**config.mk**
```make
export PLATFORM = ihp-sg13g2
export DESIGN_NAME = blink_sched
export DESIGN_NICKNAME = d
export VERILOG_FILES = /design/src/rtl/blink_sched.sv
export SDC_FILE = /design/constraint.sdc
export NUM_CORES = 1
export LEC_CHECK = 0
export BUFFER_PORTS_ARGS = -buffer_cell sg13g2_buf_2
export CAP_MARGIN = 20
export CORE_MARGIN = 25
export CORE_UTILIZATION = 55
export CTS_CLUSTER_DIAMETER = 50
export DETAILED_ROUTE_END_ITERATION = 16
export PLACE_DENSITY = 0.89
export SETUP_SLACK_MARGIN = 0.4
export SLEW_MARGIN = 5
export SYNTH_ARGS = -nofsm -noshare
export SYNTH_HDL_FRONTEND = slang
export SYNTH_SLANG_ARGS = --single-unit
```
**constraint.sdc**
```tcl
create_clock -name i_clk -period 5.6 [get_ports i_clk]
set_clock_uncertainty 0.15 [all_clocks]
set_input_delay 1.12 -clock i_clk [delete_from_list [all_inputs] [get_ports i_clk]]
set_output_delay 1.12 -clock i_clk [all_outputs]
set_load 0.05 [all_outputs]
```
**src/rtl/blink_sched.sv**
```systemverilog
// ---------------------------------------------------------------------------
// blink_sched
//
// Command-driven scheduler for a phase-accumulator LED blinker. A command
// {increment, blink count} is accepted over a valid/ready handshake while
// idle. The block then runs a 32-bit phase accumulator at that increment.
// The LED follows the accumulator MSB. Accumulator wraps are counted as
// blink periods. After the last period the LED is held dark for GAP_CYCLES
// cycles, and then completion is signalled with a one-cycle o_done pulse.
//
// Ports
//   i_clk          system clock, all logic on the rising edge
//   i_reset_n      synchronous, active-low reset
//   i_cmd_valid    command present
//   o_cmd_ready    command can be accepted (high only while idle)
//   i_cmd_inc      phase increment per clock
//   i_cmd_count    number of blink periods; 0 = run until abort
//   i_abort        terminate the current command (ignored while idle)
//   o_led          LED drive
//   o_busy         a command is in progress (RUN or GAP)
//   o_done         one-cycle pulse when a command completes normally
//   o_remaining    blink periods still to run (0 when idle or free-running)
//   o_default_inc  constant increment that gives a 1 Hz blink
// ---------------------------------------------------------------------------
module blink_sched #(
    parameter int          CLOCK_RATE_HZ = 100_000_000,
    parameter logic [31:0] DEFAULT_INC   = 32'((1 << 30) / (CLOCK_RATE_HZ / 4)),
    parameter int          GAP_CYCLES    = 1000
) (
    input  logic        i_clk,
    input  logic        i_reset_n,
    input  logic        i_cmd_valid,
    output logic        o_cmd_ready,
    input  logic [31:0] i_cmd_inc,
    input  logic [7:0]  i_cmd_count,
    input  logic        i_abort,
    output logic        o_led,
    output logic        o_busy,
    output logic        o_done,
    output logic [7:0]  o_remaining,
    output logic [31:0] o_default_inc
);

    // The gap counter only ever holds GAP_CYCLES-1 down to 0.
    localparam int             GW       = (GAP_CYCLES > 1) ? $clog2(GAP_CYCLES) : 1;
    localparam logic [GW-1:0]  GAP_LOAD = GW'(GAP_CYCLES - 1);

    typedef enum logic [1:0] {
        ST_IDLE = 2'd0,
        ST_RUN  = 2'd1,
        ST_GAP  = 2'd2
    } state_t;

    state_t        r_state;
    logic [31:0]   r_acc;
    logic [31:0]   r_inc;
    logic [7:0]    r_remaining;
    logic [GW-1:0] r_gap;
    logic          r_done;

    state_t        w_state_next;
    logic [31:0]   w_acc_next;
    logic [31:0]   w_inc_next;
    logic [7:0]    w_remaining_next;
    logic [GW-1:0] w_gap_next;
    logic          w_done_next;
    logic [32:0]   w_sum;
    logic          w_carry;

    // The carry out of the 33-bit add marks the end of one blink period.
    assign w_sum   = {1'b0, r_acc} + {1'b0, r_inc};
    assign w_carry = w_sum[32];

    always_comb begin
        w_state_next     = r_state;
        w_acc_next       = r_acc;
        w_inc_next       = r_inc;
        w_remaining_next = r_remaining;
        w_gap_next       = r_gap;
        w_done_next      = 1'b0;

        case (r_state)
            ST_IDLE: begin
                // Abort has no meaning here, so a command that arrives with
                // abort in the same cycle is still taken.
                if (i_cmd_valid) begin
                    w_inc_next       = i_cmd_inc;
                    w_remaining_next = i_cmd_count;
                    w_acc_next       = 32'd0;
                    w_state_next     = ST_RUN;
                end
            end

            ST_RUN: begin
                if (i_abort) begin
                    w_acc_next       = 32'd0;
                    w_remaining_next = 8'd0;
                    w_state_next     = ST_IDLE;
                end else begin
                    w_acc_next = w_sum[31:0];
                    if (w_carry) begin
                        if (r_remaining == 8'd1) begin
                            w_acc_next       = 32'd0;
                            w_remaining_next = 8'd0;
                            w_gap_next       = GAP_LOAD;
                            w_state_next     = ST_GAP;
                        end else if (r_remaining > 8'd1) begin
                            w_remaining_next = r_remaining - 8'd1;
                        end
                        // A count of 0 selects free-run mode, so wraps are
                        // not counted.
                    end
                end
            end

            ST_GAP: begin
                if (i_abort) begin
                    w_acc_next       = 32'd0;
                    w_remaining_next = 8'd0;
                    w_state_next     = ST_IDLE;
                end else if (r_gap == '0) begin
                    w_state_next = ST_IDLE;
                    w_done_next  = 1'b1;
                end else begin
                    w_gap_next = r_gap - GW'(1);
                end
            end

            default: begin
                w_state_next = ST_IDLE;
            end
        endcase
    end

    always_ff @(posedge i_clk) begin
        if (!i_reset_n) begin
            r_state     <= ST_IDLE;
            r_acc       <= 32'd0;
            r_inc       <= 32'd0;
            r_remaining <= 8'd0;
            r_gap       <= '0;
            r_done      <= 1'b0;
        end else begin
            r_state     <= w_state_next;
            r_acc       <= w_acc_next;
            r_inc       <= w_inc_next;
            r_remaining <= w_remaining_next;
            r_gap       <= w_gap_next;
            r_done      <= w_done_next;
        end
    end

    assign o_cmd_ready   = (r_state == ST_IDLE);
    assign o_busy        = (r_state != ST_IDLE);
    assign o_led         = (r_state == ST_RUN) && r_acc[31];
    assign o_done        = r_done;
    assign o_remaining   = r_remaining;
    assign o_default_inc = DEFAULT_INC;

endmodule

```
==> results of run 1 <==
-- power breakdown --
part,switching (uW),internal (uW)
logic,117,56.9
registers,21.4,855
clock network,192,433
total,331,1340
-- Yosys cell counts (6+ instances only) --
| cell | count | area share (%) |
|---|---|---|
| a22oi_1 | 18 | 1.8 |
| o21ai_1 | 55 | 4.6 |
| xor2_1 | 11 | 1.5 |
| inv_1 | 33 | 1.7 |
| dfrbpq_1 | 85 | 39 |
| or2_1 | 26 | 2.2 |
| nor2b_1 | 11 | 0.92 |
| nor3_1 | 18 | 1.5 |
| buf_1 | 75 | 5.0 |
| or3_1 | 6 | 0.71 |
| a21o_1 | 8 | 0.94 |
| and3_1 | 10 | 1.2 |
| nand2b_1 | 9 | 0.76 |
| buf_2 | 7 | 0.59 |
| a221oi_1 | 23 | 3.1 |
| nor2_1 | 74 | 5.0 |
| buf_4 | 7 | 0.94 |
| and2_1 | 22 | 1.8 |
| nand3_1 | 60 | 5.0 |
| nand2_1 | 82 | 5.5 |
| xnor2_1 | 35 | 4.7 |
| a21oi_1 | 80 | 6.7 |
-- worst max-delay path: stages (launching register included) --
cell and delay [ns]:
dfrbpq_1 0.22, inv_1 0.07, a221oi_1 0.27, nand3_1 0.12, o21ai_1 0.32, a221oi_1 0.29
o21ai_1 0.18, nand4_1 0.31, a221oi_1 0.22, nand2b_1 0.22, buf_1 0.20, buf_1 0.20
buf_1 0.20, nor2_1 0.07
-- worst min-delay path by stage --
stage	start	endpoint	slack [ns]	depth (start not counted)
after global routing	r_gap[9]	r_gap[9]	0.17	2
final	r_gap[9]	r_gap[9]	0.15	2
after floorplan	r_gap[9]	r_gap[9]	0.12	2
after CTS	r_gap[9]	r_gap[9]	0.15	2
after detailed placement	r_gap[9]	r_gap[9]	0.15	2
after global placement	r_gap[9]	r_gap[9]	0.13	2
-- layer usage --
layer   vias up  global-route usage, %
Metal3      220                   11.8
Metal2     2405                   20.5
Metal1     2899                      -
Metal4        0                 0.0492
Metal5        -                      0
-- layout make-up --
class | instances | area (um2)
multi-input cells | 578 | 5600
inverters | 33 | 180
tie cells | 117 | 849
fillers | 957 | 6630
clock buffers | 17 | 749
clock inverters | 11 | 59.9
flip-flops and latches | 85 | 4160
repair buffers | 93 | 775
-- registers in the layout, indices dropped and copies added (netlist names) --
signal       cells
r_gap           10
r_acc           32
o_remaining      8
r_inc           32
r_state          2
o_done           1
-- cells by family (layout without fill, tap and decap cells) --
logic type             count (synthesis)  count (layout)  synth area share, %
multiplexers                           4               4                0.672
AND/OR/NAND/NOR                      341             341                 27.4
XOR/XNOR                              46              46                 6.18
other                                  2             117                0.134
AO/OA/AOI/OAI                        187             187                 17.6
buffers and inverters                127             154                 9.52
flip-flops                            85              85                 38.5
-- through the flow --
stage	worst slack (ns)	power, uW
finish	2.44	1680
CTS	2.47	1680
floorplan	3.28	1020
detailed placement	2.53	1050
global route	2.12	1730
global placement	2.67	1050
==> flow_summary.json, run 1 <==
{
  "status": "complete, but fails checks",
  "violations": "max-fanout violations",
  "period_share_pct": 56.5,
  "clk_pin_slew_ns": 0.03,
  "cp.required_ns": 5.62,
  "routed_wirelength_um": 21000,
  "critPathCaptureType": "flip-flop",
  "rsz0062_at_grt": "false",
  "drive_gt1_share_pct": 8.46,
  "r2r_setup_slack_ns": 2.44,
  "hold_viol_final": 0,
  "die_x_um": 190,
  "syn-instance-count": 792,
  "ys_seq_elements": 85,
  "antenna_found_initial": 0,
  "fin_util_pct": 65.1,
  "grt_pass1_vias": 5355,
  "dr_wl_metal4_um": 1000,
  "core-area_um2": 19000,
  "crit_start": "r_acc[6]",
  "rows": 36,
  "gp_congestion": 0.531,
  "tns_ns": 0,
  "drtIter0Drc": 271,
  "io_pins": 88,
  "crit_type": "reg2reg",
  "reg2reg_to": "r_acc[10]",
  "drt-metal2-wl_um": 11200,
  "cts_buffers": 17,
  "drv_fanout": 1,
  "htreeDepth": 4,
  "placed_cells": 906,
  "p_per_area_nw_per_um2": 135,
  "p_leak_uw": 0.480,
  "syn_area_per_cell_um2": 13.6,
  "clock-sinks": 85,
  "hpwlAfterDp_um": 16500,
  "hold_slack_ns": 0.150,
  "post_cts_resized": 0,
  "final_cell_count_no_fill": 934,
  "drc": 0,
  "final_cell_mix": "88 x tiehi, 85 x dfrbpq_1, 82 x nand2_1",
  "cts_tree": "built",
  "io_buffers": 55,
  "antenna-diode-count": 0,
  "wl_metal3_um": 8790,
  "synth_cell_types": 37,
  "worst_pin_slew_ns": 0.373,
  "cp-start-kind": "flip-flop",
  "yosysWarnings": 1,
  "postCtsSetupBuffers": 0,
  "viasPerCell": 5.91,
  "synthesis.area_um2": 10800,
  "slew_headroom_pct": 85.1,
  "drv_slew": 0,
  "clk_path_buf_depth": 2,
  "yosysSeqAreaShare_pct": 38.5,
  "die-area_um2": 36200,
  "final_area_um2": 12400,
  "path_max_fanout": 8,
  "drv_cap": 0,
  "reg2reg_from": "r_acc[6]",
  "ys.flop_type": "dfrbpq_1",
  "min_period_ns": 3.16,
  "num_vias": 5524,
  "ant_nets": 0,
  "clk_latency_ns": 0.30,
  "grt_max_degree": 17,
  "ir_worst_vdd_v": 0.00260,
  "initial_core_util_pct": 56.8,
  "ctsHoldBuffers": 0,
  "cp.arrival_ns": 3.19,
  "grt_use_total_pct": 7.84,
  "taps": 0,
  "firstDrtPassIters": 4,
  "hold_path.class": "reg2reg",
  "layout_commonest_cell": "tiehi",
  "area_delta_synth_final_pct": 14.5,
  "dpl_cell_area_um2": 11600,
  "wl_per_cell_um": 22.5,
  "top_layer": "Metal4",
  "nets": 969,
  "cp-endpoint": "r_acc[10]",
  "setup_viol": 0,
  "grt-ovfl-total": 0,
  "die_h_um": 190,
  "timing.fmax_ghz": 0.316,
  "rr_worst_depth": 13,
  "grt_pass1_wl_um": 33600,
  "cts_root_buffer": "buf_8"
}
Power figures use the tool's default switching activity.
==> run 2: changes to the inputs <==
Settings changed: ABC_AREA from default to 1, CORE_UTILIZATION 55 to 53, PLACE_DENSITY 0.89 to 0.9.
Clock period 5.6 ns to 2.9 ns, I/O delays scaled along.
==> run 2 against run 1 <==
The flow finishes with violations (max-fanout violations, negative setup slack). Critical path type unchanged. Synthesized cell count is 6.4% lower. Die area fell by 3.6%. Register-to-register slack worse by 3.2 ns. Clock power increased by 25%.
==> flow_summary.json, run 2 <==
{
  "ant_nets": 0,
  "io_pins": 88,
  "rsz0062_at_grt": "true",
  "synthTopCellsByArea": "dfrbpq_1 42%, nand2_1 8.6%, a21oi_1 6.9%",
  "cts_root_buffer": "buf_4",
  "drc": 0,
  "routed_wirelength_um": 30500,
  "ys.flop_type": "dfrbpq_1",
  "num_vias": 6866,
  "grt_max_degree": 17,
  "htreeDepth": 4,
  "cts_tree": "built",
  "initial_core_util_pct": 55.1,
  "io_buffers": 55,
  "worst_pin_slew_ns": 0.383,
  "p_total_uw": 3080,
  "clk_latency_ns": 0.35,
  "critPathCaptureType": "flip-flop",
  "wl_per_cell_um": 26.6,
  "reg2reg_from": "r_acc[1]",
  "hpwlAfterDp_um": 14300,
  "drv_fanout": 1,
  "cts_buffers": 17,
  "crit_path_max_incr_delay_ns": 0.21,
  "hold_path.class": "reg2reg",
  "cpMostUsedCell": "buf_1",
  "rows": 35,
  "layout_commonest_cell": "buf_1",
  "grt_pass1_wl_um": 43300,
  "top_regs": "r_acc x32, r_inc x32, r_gap x10",
  "nets": 1182,
  "cp.required_ns": 2.96,
  "die_h_um": 187,
  "yosys.cell_count.top_type": "nand2_1",
  "syn-instance-count": 741,
  "cp.arrival_ns": 3.75,
  "status": "complete, but fails checks",
  "cp-start-kind": "flip-flop",
  "clock-sinks": 85,
  "grt_pass1_vias": 6252,
  "clk_path_buf_depth": 2,
  "yosysTopAreaCellShare_pct": 42.1,
  "hold_slack_ns": 0.155,
  "r2r_setup_slack_ns": -0.79,
  "synthesis.area_um2": 9900,
  "final_cell_mix": "203 x buf_1, 105 x buf_2, 99 x nand2_1",
  "synth_cell_types": 30,
  "gp_congestion": 0.513,
  "dpl_cell_area_um2": 11100,
  "antenna-diode-count": 0,
  "fill_cells": 700,
  "drv_slew": 0,
  "ir_worst_vdd_v": 0.00322,
  "area_delta_synth_final_pct": 38.9,
  "timing.fmax_ghz": 0.271,
  "grt_use_total_pct": 11.2,
  "die_x_um": 187,
  "final_area_um2": 13800,
  "path_max_fanout": 3,
  "crit_start": "r_acc[1]",
  "drtIter0Drc": 731,
  "crit_slowest_cell": "dfrbpq_2",
  "synth_top_cell_by_area": "dfrbpq_1",
  "setup_viol": 52,
  "firstDrtPassIters": 5,
  "p_per_area_nw_per_um2": 224,
  "viasPerCell": 5.99,
  "hold_start": "r_inc[5]",
  "grt-ovfl-total": 0,
  "p_leak_uw": 0.376,
  "period_share_pct": 127,
  "yosysSeqAreaShare_pct": 42.1,
  "slew_headroom_pct": 84.7,
  "die-area_um2": 34800,
  "violations": "max-fanout violations, negative setup slack",
  "min_period_ns": 3.69,
  "syn_area_per_cell_um2": 13.4,
  "netlist_top_cells_count": "117 x nand2_1, 86 x inv_1, 85 x dfrbpq_1, 75 x a21oi_1, 59 x o21ai_1",
  "clk_pin_slew_ns": 0.04,
  "core-area_um2": 18000,
  "yosysWarnings": 1,
  "crit_type": "reg2reg",
  "ys_seq_elements": 85,
  "layout_setup_ws_ns": -0.793,
  "hold_viol_final": 0,
  "drv_cap": 0,
  "antenna_found_initial": 0,
  "taps": 0,
  "drive_gt1_share_pct": 22.7
}
[run 2: cell types whose count changed in the layout (fill, tap and decap cells not counted), moves of 25 or more]
cell | previous run | this run
buf_1 | 38 | 203
inv_1 | 44 | 96
or2_1 | 26 | 0
buf_8 | 1 | 26
nor2_1 | 74 | 42
nand2_2 | 0 | 58
nand3_1 | 60 | 26
buf_2 | 55 | 105
[run 2: logic make-up (layout without fill, tap and decap cells)]
kind of cell,count (synthesis),after routing,share of synthesized area (%)
AO/OA/AOI/OAI,150,150,14.3
flip-flops,85,85,42.1
AND/OR/NAND/NOR,322,322,28.1
buffers and inverters,147,438,10.3
other,2,117,0.147
XOR/XNOR,35,35,5.13
[run 2: worst max-delay path, delay by kind of cell (launching register included)]
| kind | cells | cell delay, ns |
|---|---|---|
| AO/OA/AOI/OAI | 2 | 0.25 |
| XOR/XNOR | 1 | 0.13 |
| buffers and inverters | 15 | 1.14 |
| flip-flops | 1 | 0.21 |
| AND/OR/NAND/NOR | 22 | 1.68 |
[run 2: power breakdown]
part	switching (uW)	internal, uW
combinational	369	199
sequential	45.7	1680
clock	353	428
[run 2: through the flow]
step                      instances  utilization (%)  setup TNS (ns)  setup WS (ns)
after global placement          902             61.9               0       0.000418
after detailed placement        902             61.9           -1.59         -0.102
after CTS                      1127             74.6         -0.0592        -0.0525
final                          1147             76.5          -32.34         -0.793
after global routing           1147             76.5          -42.04         -0.954
after floorplan                 856                -               0          0.178
[run 2: area by class of cell]
class | instances | area (um2) | share of cell area [%]
sequential | 85 | 4170 | 30.3
clock inverter | 11 | 59.9 | 0.435
tie | 117 | 849 | 6.17
timing repair buffer | 321 | 2800 | 20.3
inverter | 89 | 506 | 3.68
multi-input combinational | 507 | 4980 | 36.2
clock buffer | 17 | 392 | 2.85
[run 2: per-layer routing]
layer   part of all wire, %  global-route usage, %  routed length (um)
Metal3                   34                   13.3               10200
Metal2                   49                   30.0               14900
Metal5                 0.22                      0                  66
Metal4                   17                   3.82                5250
[run 2: timing repair]
item / CTS / global route
resized for setup: 56 / 68
cloned: 0 / 0
hold buffers: 0 / 0
pin swaps: 16 / 14
setup buffers: 197 / 20
endpoints found under the setup margin: 52 / 52
[run 2: path summary, 6_finish.rpt]
path / endpoint / cells after the start
worst max-delay path: r_acc[22] / 40
worst min-delay path: r_inc[5] / 2
worst max register to register: r_acc[22] / 40
worst min register to register: r_inc[5] / 2
